$ cat config.mk
export PLATFORM = asap7
export DESIGN_NAME = zeroriscy_slv_arb
export DESIGN_NICKNAME = d
export VERILOG_FILES = /design/src/rtl/zeroriscy_slv_arb.sv
export SDC_FILE = /design/constraint.sdc
export NUM_CORES = 1
export LEC_CHECK = 0
export ABC_AREA = 1
export BUFFER_PORTS_ARGS = -buffer_cell BUFx2_ASAP7_75t_R
export CORE_MARGIN = 1
export CORE_UTILIZATION = 40
export CORNER = BC
export CTS_CLUSTER_DIAMETER = 30
export DETAILED_ROUTE_END_ITERATION = 8
export GPL_TIMING_DRIVEN = 0
export PLACE_DENSITY = 0.91
export SYNTH_ARGS = -nofsm -noshare
export SYNTH_HDL_FRONTEND = slang
export SYNTH_SLANG_ARGS = --single-unit
$ cat constraint.sdc
# times in ps, capacitances in fF
create_clock -name clk -period 416 [get_ports clk]
set_input_delay 83.2 -clock clk [delete_from_list [all_inputs] [get_ports clk]]
set_output_delay 83.2 -clock clk [all_outputs]
set_load 1 [all_outputs]
$ cat src/rtl/zeroriscy_slv_arb.sv
// zeroriscy_slv_arb
// Shares one zero-riscy req/gnt/rvalid slave port between two masters
// (m0 = instruction, m1 = data). Round-robin arbitration with a bounded
// number of accepted-but-unanswered transactions. Response routing uses a
// small FIFO of master IDs, which relies on the slave answering in request
// order.
//
// Ports
//   clk, reset                  clock, asynchronous active-high reset
//   mX_req/we/be/addr/wdata     master X request channel (in)
//   mX_gnt                      master X grant, zero latency (out)
//   mX_rvalid                   master X response valid (out)
//   mX_rdata/err                slave response, broadcast to both (out)
//   s_req/we/be/addr/wdata      slave request channel (out)
//   s_gnt                       slave grant (in)
//   s_rvalid/rdata/err          slave response, in request order (in)
//   prot_err                    sticky: rvalid seen with nothing outstanding
module zeroriscy_slv_arb #(
  parameter int OUTSTANDING = 2
) (
  input  logic        clk,
  input  logic        reset,
  input  logic        m0_req,
  input  logic        m0_we,
  input  logic [3:0]  m0_be,
  input  logic [31:0] m0_addr,
  input  logic [31:0] m0_wdata,
  output logic        m0_gnt,
  output logic        m0_rvalid,
  output logic [31:0] m0_rdata,
  output logic        m0_err,
  input  logic        m1_req,
  input  logic        m1_we,
  input  logic [3:0]  m1_be,
  input  logic [31:0] m1_addr,
  input  logic [31:0] m1_wdata,
  output logic        m1_gnt,
  output logic        m1_rvalid,
  output logic [31:0] m1_rdata,
  output logic        m1_err,
  output logic        s_req,
  output logic        s_we,
  output logic [3:0]  s_be,
  output logic [31:0] s_addr,
  output logic [31:0] s_wdata,
  input  logic        s_gnt,
  input  logic        s_rvalid,
  input  logic [31:0] s_rdata,
  input  logic        s_err,
  output logic        prot_err
);

  localparam int PW = (OUTSTANDING > 1) ? $clog2(OUTSTANDING) : 1;
  localparam int CW = $clog2(OUTSTANDING + 1);

  logic [CW-1:0]          r_cnt;
  logic [PW-1:0]          r_wr_ptr;
  logic [PW-1:0]          r_rd_ptr;
  logic [OUTSTANDING-1:0] r_fifo;
  logic                   r_last;
  logic                   r_prot_err;

  logic w_full;
  logic w_sel;
  logic w_any_req;
  logic w_accept;
  logic w_pop;
  logic w_head;

  // Full is judged on the registered count only, so a same-cycle pop never
  // frees a slot early and s_rvalid has no path into s_req or the grants.
  assign w_full    = (r_cnt == CW'(OUTSTANDING));
  assign w_any_req = m0_req | m1_req;

  always_comb begin
    w_sel = r_last;
    if (m0_req && !m1_req)      w_sel = 1'b0;
    else if (!m0_req && m1_req) w_sel = 1'b1;
    else if (m0_req && m1_req)  w_sel = ~r_last;
  end

  assign s_req = w_any_req & ~w_full;

  always_comb begin
    s_we    = 1'b0;
    s_be    = 4'h0;
    s_addr  = 32'h0;
    s_wdata = 32'h0;
    if (s_req) begin
      s_we    = w_sel ? m1_we    : m0_we;
      s_be    = w_sel ? m1_be    : m0_be;
      s_addr  = w_sel ? m1_addr  : m0_addr;
      s_wdata = w_sel ? m1_wdata : m0_wdata;
    end
  end

  assign w_accept = s_req & s_gnt;
  assign m0_gnt   = w_accept & ~w_sel;
  assign m1_gnt   = w_accept & w_sel;

  // A response with nothing outstanding is dropped and flagged instead.
  assign w_pop     = s_rvalid & (r_cnt != '0);
  assign w_head    = r_fifo[r_rd_ptr];
  assign m0_rvalid = w_pop & ~w_head;
  assign m1_rvalid = w_pop & w_head;
  assign m0_rdata  = s_rdata;
  assign m1_rdata  = s_rdata;
  assign m0_err    = s_err;
  assign m1_err    = s_err;
  assign prot_err  = r_prot_err;

  always_ff @(posedge clk or posedge reset) begin
    if (reset) begin
      r_cnt      <= '0;
      r_wr_ptr   <= '0;
      r_rd_ptr   <= '0;
      r_fifo     <= '0;
      r_last     <= 1'b1;
      r_prot_err <= 1'b0;
    end else begin
      if (w_accept) begin
        r_fifo[r_wr_ptr] <= w_sel;
        r_wr_ptr <= (r_wr_ptr == PW'(OUTSTANDING - 1)) ? '0 : r_wr_ptr + 1'b1;
        r_last   <= w_sel;
      end
      if (w_pop) begin
        r_rd_ptr <= (r_rd_ptr == PW'(OUTSTANDING - 1)) ? '0 : r_rd_ptr + 1'b1;
      end
      case ({w_accept, w_pop})
        2'b10:   r_cnt <= r_cnt + 1'b1;
        2'b01:   r_cnt <= r_cnt - 1'b1;
        default: r_cnt <= r_cnt;
      endcase
      if (s_rvalid && (r_cnt == '0)) begin
        r_prot_err <= 1'b1;
      end
    end
  end

endmodule

# Yosys cells after proc, flatten, opt, wreduce, memory -nomap -nowiden

Cells that the tools add are included.

Bits in registers: 8
Latch bits: 0
Memory bits (writable): 0
ROM bits: 0
Input bits: 177
Output and inout bits: 141
Word-level logic and storage cells: 57
Memories: 0

Add/subtract/negate cells: 4
Multiply operators: 0
Div/mod/pow operators: 0
Magnitude comparators: 3
Equal/unequal tests: 3
Shift-type cells: 0
Muxes and demuxes: 19
Bitwise logic cells: 12
Reduce and logical (&&, ||, !) cells: 10

Operator list:

| operator                                                             | number |
|---|---|
| 32-bit two-way mux                                                   | 4 |
| 1-bit two-way mux                                                    | 10 |
| 4-bit two-way mux                                                    | 2 |
| 1-bit bitwise AND                                                    | 7 |
| 1-bit logical AND                                                    | 5 |
| 2-bit == test, second input constant                                 | 2 |
| 1-bit by 2-bit < comparator with 1-bit output, second input constant | 2 |
| 1-bit inverter                                                       | 4 |
| 2-bit one-hot mux with 2 select lines                                | 1 |
| 2-bit nonzero test                                                   | 2 |
| 1-bit adder, second input constant                                   | 2 |
| 2-bit by 1-bit adder with 2-bit output, second input constant        | 1 |
| 2-bit bitwise mux                                                    | 1 |
| 2-bit by 1-bit == test with 1-bit output, second input constant      | 1 |
| 1-bit zero test                                                      | 2 |
| 2-bit zero test                                                      | 1 |
| 2-bit by 1-bit subtractor with 2-bit output, second input constant   | 1 |
| 1-bit demux with 1-bit select                                        | 1 |
| 1-bit greater-or-equal comparator, second input constant             | 1 |
| 1-bit bitwise OR                                                     | 1 |

# Longest topological paths before layout

Gate-level depths: netlist of run 1.

Depth in word-level cells: 6
Gate-level depth with buffers: 9
Depth with buffers taken out: 7

# Least setup slack after synthesis of run 1

OpenSTA, ideal clock, no wires.

Path kind: input -> output
Start: input port m0_req
End: output port s_addr[13]
Arrival time: 186.7 ps
Required time: 332.8 ps
Slack: 146.1 ps
Cell stages on the path: 8
Buffers on the path: 2
Path through: INVx1 > NOR2x1 > AOI21x1 > INVx2 > BUFx4f > BUFx6f > OAI21x1 > AOI21x1

Cells in the longest elaborated chain, start to end: 6
Elaborated cells between the ends (all ways): 11
Those cells by class: mux (5); bitwise (2); reduce/logical (4)

Ends and longest elaborated chain:

| element                                                | RTL line | RTL |
|---|---|---|
| from (decl)                                            | 23       | `input logic m0_req,` |
| 1-bit logical AND or 1-bit zero test (tied branches)   | 79, 78   |  |
| 1-bit two-way mux or 1-bit logical AND (tied branches) | 79, 78   |  |
| 1-bit two-way mux                                      | 78       | `else if (!m0_req && m1_req) w_sel = 1'b1;` |
| 1-bit two-way mux                                      | 77       | `if (m0_req && !m1_req) w_sel = 1'b0;` |
| 32-bit two-way mux                                     | 92       | `s_addr = w_sel ? m1_addr : m0_addr;` |
| 32-bit two-way mux (*)                                 | 89       | `if (s_req) begin` |
| to (decl)                                              | 44       | `output logic [31:0] s_addr,` |

Every way passes the cells marked *; elsewhere a longest branch is shown, timed or not.

# Worst setup path in the final report of run 1

Start: input port m0_req
End: output port s_wdata[14]

Cells in the longest elaborated chain, start to end: 6
Elaborated cells between the ends (all ways): 11
Those cells by class: mux (5); bitwise (2); reduce/logical (4)

Ends and longest elaborated chain:

| element                                                | RTL line | RTL |
|---|---|---|
| 1-bit logical AND or 1-bit zero test (tied branches)   | 79, 78   |  |
| 1-bit two-way mux or 1-bit logical AND (tied branches) | 79, 78   |  |
| 1-bit two-way mux                                      | 78       |  |
| 1-bit two-way mux                                      | 77       |  |
| 32-bit two-way mux                                     | 93       | `s_wdata = w_sel ? m1_wdata : m0_wdata;` |
| 32-bit two-way mux (*)                                 | 89       |  |
| to (decl)                                              | 45       | `output logic [31:0] s_wdata,` |

Marks and branches as above.

==> metrics.txt, run 1 <==
total track usage 12.18%; vias in the first global route 4290; global routing's busiest layer M3; grt M2 use 21.67%; synthesized instance count 359; vias 4179; unrepaired setup endpoints after global routing false; DR iter-0 viols 15; Residual DRC 0; TritonCTS buffer count 3; count of pins over their slew limit 0; unique cell type count in the Yosys netlist 23; RD Place Congestion 0.5792; gr ovfl total 0; CTS tree built; layout cell share with drive strength beyond 1 59.57%; clk sinks 8; die area 128.1 um^2; fmax 3213 MHz; Worst Path Max Fanout 10; Clock Pin Slew Worst Setup and Hold Paths 11 ps; total negative slack 0 ps; power per cell area 13660 nW/um^2; mapped cell area 34.74 um^2; core footprint 85.26 um^2; Initial Util 40.75%; hold buffers post-CTS 0; Antenna Nets Post-Route 0; area of the multi-input gates 20.62 um^2; htree depth 1; Synth area leaders AOI21x1, OAI21x1, BUFx2; status completed; Syn Area/Cell 0.09678 um^2; filler instances 464; count leader, synth INVx1; Hold Fails Final Rpt 0; Final HPWL DP 1256 um; Worst Clk Skew 0.6268 ps; row cnt 34; Die Span Y 11.32 um; slowest library cell on the worst path BUFx4f; Post-CTS Setup Inserts 0; largest area contributor in the netlist AOI21x1; Final Net Count 832; Critical path buffers and inverters 6; Total Power 0.0007914 W; synth warn 1; Die Wd 11.32 um; Routed wire per std cell 1.860 um; cts repair resizes 0; Top FF cell, synth DFFASRHQNx1; GR Util M4 6.328%; M3 GRT Util 24.99%; Hold WC Path Type reg2reg; relative slew slack 83.42%; Min Clock Period, post-route 311.2 ps; Initial DRT Pass Iterations 4; share of the synthesized area in the top cell type 25.18%; # IOs 318; CTS Buffer Depth 2; Seq/Total Area, Yosys 8.728%; CP required 333 ps; CP startpoint kind primary input; largest net degree at the start of global routing 11; Setup-failing EPs final 0; Final Routed Wirelength 1341 um; CP Capture Type primary output; Final period util 74.81%; IO Port Bufs 284; WP data arrival 228 ps; largest delay contributor family on the critical path buffers and inverters; synthesis-stage register bit count 8; max cap viols 0; worst-skew pair later-pin latency 27 ps; ys async rst share 100.0%; first-pass GRT wire length 2006 um; Register Area 3.033 um^2; WS Path Type in2out; Leak 28.57 nW; CTS root buf BUFx2; most frequent cells after synthesis INVx1, AOI21x1, OAI21x1, BUFx2, NAND2x1; crit-path cells BUFx2 -> INVx1 -> NOR2x1 -> AOI21x1 -> INVx2 -> BUFx4f -> BUFx6f -> OAI21x1 -> AOI21x1 -> BUFx2; Area Growth Syn to Fin 66.81%; Antenna Cells 0; CP peak stage delay 21 ps; Worst-Margin Slew 53.06 ps; DR vias/cell 5.796; maximum VDD drop 3.006 mV
==> where the power goes <==
part | total, W | leakage, nW | internal, W | switching (W)
clock network | 0.0000188 | 0.130 | 0.00000963 | 0.00000914
registers | 0.0000614 | 0.964 | 0.0000487 | 0.0000127
logic | 0.000711 | 27.5 | 0.000317 | 0.000395
total | 0.000791 | 28.6 | 0.000375 | 0.000417
==> metal layers <==
layer  part of all wire [%]  wire, um  vias up
M1                        -         -     1639
M2                       26       344     1944
M3                       45       599      408
M4                       17       234      186
M5                       12       161        2
M6                        0         0        0
M7                        0         0        -
==> cell type report <==
| class | count | area share, % |
|---|---|---|
| timing repair buffer | 284 | 35.72 |
| multi-input combinational | 178 | 35.57 |
| buffer | 90 | 12.78 |
| inverter | 82 | 6.289 |
| sequential | 8 | 5.233 |
| tap | 68 | 3.421 |
| tie | 8 | 0.6038 |
| clock buffer | 3 | 0.3774 |
==> per-stage QoR <==
step	hold slack, ps	utilization (%)	area, um^2	cells	worst slack [ps]
2_1_floorplan	38.11	-	35.05	366	146.1
3_5_place_dp	41.09	67.72	57.74	718	104.4
5_1_grt	43.05	67.97	57.96	721	95.79
4_1_cts	41.45	67.97	57.96	721	104.2
3_3_place_gp	39.28	67.72	57.74	718	106.9
6_report	41.39	67.97	57.96	721	104.8
==> cell families (layout without fill, tap and decap cells) <==
| group | Yosys count | count (layout) | share of synthesized area (%) |
|---|---|---|---|
| buf+inv | 172 | 459 | 31.81 |
| compound gates | 150 | 150 | 50.31 |
| flops | 8 | 8 | 8.728 |
| xor+xnor | 3 | 3 | 1.385 |
| other cells | 1 | 8 | 0.1259 |
| simple gates | 25 | 25 | 7.637 |
==> cell usage in the layout, fill, tap and decap left out <==
master         n
NAND2x2        1
AOI21x1       75
NOR2x1         7
NOR2x2         2
XOR2x2         2
NAND2x1        9
BUFx2        357
OAI21x1       72
BUFx3          7
NAND3x1        1
DFFASRHQNx1    8
INVx3          1
OA21x2         1
INVx1         79
BUFx4f         7
AND2x2         2
XNOR2x2        1
BUFx6f         6
INVx2          2
TIEHIx1        8
NOR3x1         3
AOI22x1        1
AO21x1         1
==> worst paths after layout <==
path | slack, ps | from | to | depth (start not counted)
max | 105 | m0_req | s_wdata[14] | 10
min | 41 | r_fifo[1] | r_fifo[1] | 1
max reg2reg | 245 | r_cnt[1] | r_cnt[1] | 5
min reg2reg | 41 | r_fifo[1] | r_fifo[1] | 1
max in group asynchronous | 324 | reset | r_last | 2
min in group asynchronous | 65 | reset | r_wr_ptr | 2
==> state kept, by name (all words and copies together) (netlist names) <==
register	count
r_fifo	2
r_last	1
prot_err	1
r_cnt	2
r_wr_ptr	1
r_rd_ptr	1
Note: power is estimated with default switching activity, not from simulation.
==> inputs of run 2 (changes only) <==
--- a/config.mk
+++ b/config.mk
@@ -5,15 +5,15 @@
 export SDC_FILE = /design/constraint.sdc
 export NUM_CORES = 1
 export LEC_CHECK = 0
-export ABC_AREA = 1
+export ABC_AREA = 0
 export BUFFER_PORTS_ARGS = -buffer_cell BUFx2_ASAP7_75t_R
 export CORE_MARGIN = 1
-export CORE_UTILIZATION = 40
+export CORE_UTILIZATION = 33
 export CORNER = BC
 export CTS_CLUSTER_DIAMETER = 30
 export DETAILED_ROUTE_END_ITERATION = 8
 export GPL_TIMING_DRIVEN = 0
-export PLACE_DENSITY = 0.91
+export PLACE_DENSITY = 0.82
 export SYNTH_ARGS = -nofsm -noshare
 export SYNTH_HDL_FRONTEND = slang
 export SYNTH_SLANG_ARGS = --single-unit
==> constraint.sdc (replaced) <==
# times in ps, capacitances in fF
create_clock -name clk -period 270 [get_ports clk]
set_input_delay 54 -clock clk [delete_from_list [all_inputs] [get_ports clk]]
set_output_delay 54 -clock clk [all_outputs]
set_load 1 [all_outputs]
==> metrics.txt, run 2 <==
Die Span Y 12.10 um (+6.9%); largest net degree at the start of global routing 11 (unchanged); DR vias/cell 5.567 (-3.9%); CTS Buffer Depth 2 (unchanged); most frequent cells after synthesis AND2x2, BUFx2, OA21x2; status completed; RD Place Congestion 0.5561 (-4.0%); Hold WC Path Type in2async; DP Cell Count 710 (-1.1%); Final HPWL DP 1207 um (-3.9%); vias 3975 (-4.9%); WP data arrival 205 ps (-23 ps); count leader, synth AND2x2; TritonCTS buffer count 3 (unchanged); Residual DRC 0 (unchanged); WS Path Type reg2out; Min Clock Period, post-route 259.2 ps; CTS root buf BUFx2; Largest regs r_cnt: 2 flops, r_fifo: 2 flops; IO Port Bufs 284 (unchanged); CP required 216 ps (-117 ps); DR iter-0 viols 11 (-4); cell mode on critical path BUFx2; Initial DRT Pass Iterations 2 (-2); Non-Filler Instances 714 (-0.97%); Worst Clk Skew 1.335 ps (+0.7087 ps); Worst-Margin Slew 50.90 ps (-2.156 ps); Worst Path Max Fanout 10 (unchanged); mapped cell area 33.68 um^2 (-3.1%); largest delay contributor family on the critical path flip-flops; Die Wd 12.10 um (+6.9%); hold buffers post-CTS 0 (unchanged); row cnt 37 (+8.8%); clk sinks 8 (unchanged); Clock Pin Slew Worst Setup and Hold Paths 12 ps (about the same); CP Capture Type primary output; relative slew slack 84.09% (+0.67 points); total negative slack 0 ps (unchanged); Area Growth Syn to Fin 69.70%; fmax 3858 MHz; Antenna Cells 0 (unchanged); commonest cells after routing, fill and taps aside BUFx2, AND2x2, OA21x2; slowest library cell on the worst path DFFASRHQNx1; Seq/Total Area, Yosys 9.004% (+0.28 points); ys async rst share 100.0% (unchanged); commonest non-fill, non-tap cell in the layout BUFx2; Hold Fails Final Rpt 0 (unchanged); maximum VDD drop 5.551 mV (+85%); total track usage 10.37% (-1.8 points); count of pins over their slew limit 0 (unchanged); first-pass GRT wire length 1997 um (-0.45%); vias in the first global route 4090 (-4.7%); unrepaired setup endpoints after global routing false; Synth area leaders AND2x2, OA21x2, BUFx2; Post-CTS Setup Inserts 0 (unchanged); Antenna Nets Post-Route 0 (unchanged); synth warn 1 (unchanged); # IOs 318 (unchanged); gr ovfl total 0 (unchanged); Initial Util 33.57% (-7.2 points); power per cell area 18000 nW/um^2 (+32%); synthesis-stage register bit count 8 (unchanged); crit-path cells NAND2x2 -> OAI21x1 -> BUFx2 -> AND2x2 -> OA21x2 -> BUFx2; Final Routed Wirelength 1325 um (-1.2%); Final Net Count 819 (-1.6%); cts repair resizes 0 (unchanged); max cap viols 0 (unchanged); Setup-failing EPs final 0 (unchanged); CTS tree built; largest area contributor in the netlist AND2x2; share of the synthesized area in the top cell type 35.06% (+9.9 points); Top FF cell, synth DFFASRHQNx1; die area 146.5 um^2 (+14%); core footprint 100.3 um^2 (+18%); worst-skew pair later-pin latency 28 ps (about the same); CP startpoint kind register; unique cell type count in the Yosys netlist 21 (-8.7%); Leak 39.70 nW (+39%); CP peak stage delay 56 ps (+34 ps); synthesized instance count 345 (-3.9%); layout cell share with drive strength beyond 1 93.91% (+34 points); htree depth 1 (unchanged); Final period util 96.00%; Critical path buffers and inverters 2 (-4); Routed wire per std cell 1.856 um (-0.22%); Syn Area/Cell 0.09762 um^2 (+0.87%)
run 2: path summary, 6_finish.rpt:
kind,startpoint,end,slack [ps],cells past startpoint
setup reg to reg,r_last,r_fifo[1],109,6
setup / recovery,r_last,s_addr[9],11,6
min in group clk,r_fifo[1],r_fifo[1],41,1
max in group asynchronous,reset,r_last,207,2
hold / removal,reset,r_fifo[0],36,2
hold reg to reg,r_fifo[1],r_fifo[1],41,1
run 2: kinds of logic (layout without fill, tap and decap cells):
logic type | Yosys count | count (layout) | share of synthesized area, %
flip-flops | 8 | 8 | 9.004
XOR/XNOR | 3 | 3 | 1.429
other | 1 | 8 | 0.1299
buffers and inverters | 97 | 385 | 22.77
AO/OA/AOI/OAI | 81 | 81 | 24.76
AND/OR/NAND/NOR | 155 | 155 | 41.90
run 2: area by class of cell:
cell class                      count  area (um^2)
Buffer                             90        7.363
Clock buffer                        3       0.2187
Fill cell                         554        43.19
Inverter                            7       0.3062
Multi-Input combinational cell    239        22.93
Sequential cell                     8        3.033
Tap cell                           74        2.158
Tie cell                            8       0.3499
Timing Repair Buffer              285        20.79
run 2: routing by layer:
metal	vias up	track usage, %	wire (um)
M7	-	0	0
M6	0	0	0
M5	0	5.646	148
M4	180	5.782	205
M3	388	20.44	559
M2	1799	19.17	412
M1	1608	-	-
run 2: metrics by stage:
stage | cell area (um^2) | utilization, % | hold slack, ps | total power, W | setup slack, ps
after floorplan | 33.99 | - | 37.59 | 0.0007251 | 65.16
final | 57.15 | 56.96 | 36.36 | 0.001029 | 10.81
after global routing | 57.15 | 56.96 | 37.28 | 0.001071 | 1.390
after detailed placement | 56.85 | 56.66 | 40.34 | 0.001002 | 30.88
after CTS | 57.07 | 56.87 | 37.27 | 0.001033 | 5.730
after global placement | 56.85 | 56.66 | 39.18 | 0.0009935 | 32.62
run 2: report_power, final:
group | internal (W) | switching [W]
clock network | 0.0000149 | 0.0000150
registers | 0.0000722 | 0.0000254
logic | 0.000561 | 0.000340
==> inputs of run 3 (changes only) <==
--- a/config.mk
+++ b/config.mk
@@ -5,7 +5,7 @@
 export SDC_FILE = /design/constraint.sdc
 export NUM_CORES = 1
 export LEC_CHECK = 0
-export ABC_AREA = 0
+export ABC_AREA = 1
 export BUFFER_PORTS_ARGS = -buffer_cell BUFx2_ASAP7_75t_R
 export CORE_MARGIN = 1
 export CORE_UTILIZATION = 33
@@ -13,7 +13,7 @@
 export CTS_CLUSTER_DIAMETER = 30
 export DETAILED_ROUTE_END_ITERATION = 8
 export GPL_TIMING_DRIVEN = 0
-export PLACE_DENSITY = 0.82
+export PLACE_DENSITY = 0.81
 export SYNTH_ARGS = -nofsm -noshare
 export SYNTH_HDL_FRONTEND = slang
 export SYNTH_SLANG_ARGS = --single-unit
==> metrics.txt, run 3 (synthesized netlist as in run 1, its figures left out) <==
status completed; Antenna Nets Post-Route 0 (unchanged); M4 WL 174 um (-15%); largest net degree at the start of global routing 11 (unchanged); Total Power 0.001214 W (+18%); # IOs 318 (unchanged); WS Path Type reg2out; Leak 28.57 nW (-28%); Die Span Y 12.26 um (+1.3%); core footprint 102.0 um^2 (+1.6%); sum of routed wire segments on M2 389 um (-5.6%); DP Cell Count 724 (+2.0%); Routed wire per std cell 1.732 um (-6.7%); CP Capture Type primary output; flop-to-flop setup slack 98 ps (-12 ps); die area 150.3 um^2 (+2.6%); unrepaired setup endpoints after global routing false; gr ovfl total 0 (unchanged); Final HPWL DP 1159 um (-3.9%); commonest non-fill, non-tap cell in the layout BUFx2; Setup-failing EPs final 0 (unchanged); cts repair resizes 0 (unchanged); Initial Util 34.08% (+0.51 points); CTS root buf BUFx2; net switching power 0.0006366 W (+67%); fmax 3834 MHz (-0.63%); CP required 216 ps (about the same); power per cell area 20880 nW/um^2 (+16%); worst r2r dst r_fifo[0]; Initial DRT Pass Iterations 2 (unchanged); Worst Clk Skew 1.483 ps (+0.1473 ps); Final Net Count 832 (+1.6%); CTS Buffer Depth 2 (unchanged); Min Clock Period, post-route 260.8 ps (+1.638 ps); Residual DRC 0 (unchanged); worst-skew pair later-pin latency 28 ps (about the same); Hold Fails Final Rpt 0 (unchanged); Clk pwr share 2.5% (-0.4 points); TritonCTS buffer count 3 (unchanged); Antenna Cells 0 (unchanged); total negative slack 0 ps (unchanged); count of pins over their slew limit 0 (unchanged); clk sinks 8 (unchanged); Largest regs r_cnt: 2 flops, r_fifo: 2 flops; Net Sw Frac 52.44% (+15 points); relative slew slack 83.02% (-1.1 points); DR vias/cell 5.722 (+2.8%); vias 4160 (+4.7%); sequential power share 7.8% (-1.7 points); Comb pwr share 89.7% (+2.1 points); CTS tree built; Final period util 96.60% (+0.61 points); P_int 0.0005773 W (-11%); Non-Filler Instances 727 (+1.8%); RD Place Congestion 0.5488 (-1.3%); row cnt 37 (unchanged); hold slack 36.10 ps (-0.2618 ps); first-pass GRT wire length 1941 um (-2.8%); CP startpoint kind register; Final Routed Wirelength 1259 um (-5.0%); vias in the first global route 4241 (+3.7%); htree depth 1 (unchanged); commonest cells after routing, fill and taps aside BUFx2, INVx1, AOI21x1; total track usage 9.674% (-0.70 points); cell depth of the worst flop-to-flop path 6 (unchanged); maximum VDD drop 6.488 mV (+17%); Hold WC Path Type in2async; max cap viols 0 (unchanged); final core occ 57.01% (about the same); Worst Path Max Fanout 10 (unchanged); M3 WL post-DR 530 um (-5.2%); Post-CTS Setup Inserts 0 (unchanged); Worst R2R Start r_last; Clock Pin Slew Worst Setup and Hold Paths 12 ps (about the same); DR iter-0 viols 27 (+16); Area Growth Syn to Fin 67.31%; layout cell share with drive strength beyond 1 59.57% (-34 points); IO Port Bufs 284 (unchanged); hold buffers post-CTS 0 (unchanged); Worst-Margin Slew 54.34 ps (+3.442 ps); WP data arrival 207 ps (+2 ps); Die Wd 12.26 um (+1.3%)
==> run 3: layout make-up <==
class | count | area [um^2]
fillers | 586 | 43.83
well taps | 74 | 2.158
flip-flops and latches | 8 | 3.033
tie cells | 8 | 0.3499
multi-input cells | 178 | 20.62
clock buffers | 3 | 0.2187
plain buffers | 90 | 7.407
repair buffers | 284 | 20.70
inverters | 82 | 3.645
==> run 3: routing by layer <==
metal / part of all wire (%) / track usage, %
M7: 0 / 0
M4: 14 / 4.624
M5: 13 / 5.887
M2: 31 / 18.81
M3: 42 / 18.38
M6: 0 / 0
==> run 3: worst max-delay path, cell delays in order (launching register included) <==
cell and delay [ps]:
DFFASRHQNx1 51, NOR2x1 15, AOI21x1 19, INVx2 13
BUFx4f 21, BUFx6f 20, OAI21x1 13, AOI21x1 7
BUFx2 15
==> run 3: worst max path at each step <==
stage	start	end	slack, ps	cells past startpoint
2_1_floorplan	m0_req	s_addr[13]	59	8
3_3_place_gp	m0_req	s_addr[2]	16	9
3_5_place_dp	m0_req	s_wdata[22]	16	10
4_1_cts	r_last	s_wdata[22]	9	8
5_1_grt	r_last	s_wdata[18]	1	8
6_report	r_last	s_addr[28]	9	8
==> run 3: per-stage QoR <==
| stage | area, um^2 | setup WS, ps |
|---|---|---|
| 2_1_floorplan | 35.05 | 58.53 |
| 3_3_place_gp | 57.91 | 16.29 |
| 3_5_place_dp | 57.91 | 15.97 |
| 4_1_cts | 58.13 | 8.770 |
| 5_1_grt | 58.13 | 0.9983 |
| 6_report | 58.13 | 9.172 |
==> run 3: power by group through the flow <==
stage	Clock [W]	Sequential [W]	Combinational (W)
4_1_cts	0.0000301	0.0000950	0.00110
2_1_floorplan	0	0.0000940	0.000765
3_5_place_dp	0	0.0000959	0.00110
6_report	0.0000301	0.0000948	0.00109
3_3_place_gp	0	0.0000957	0.00109
5_1_grt	0.0000320	0.0000962	0.00115
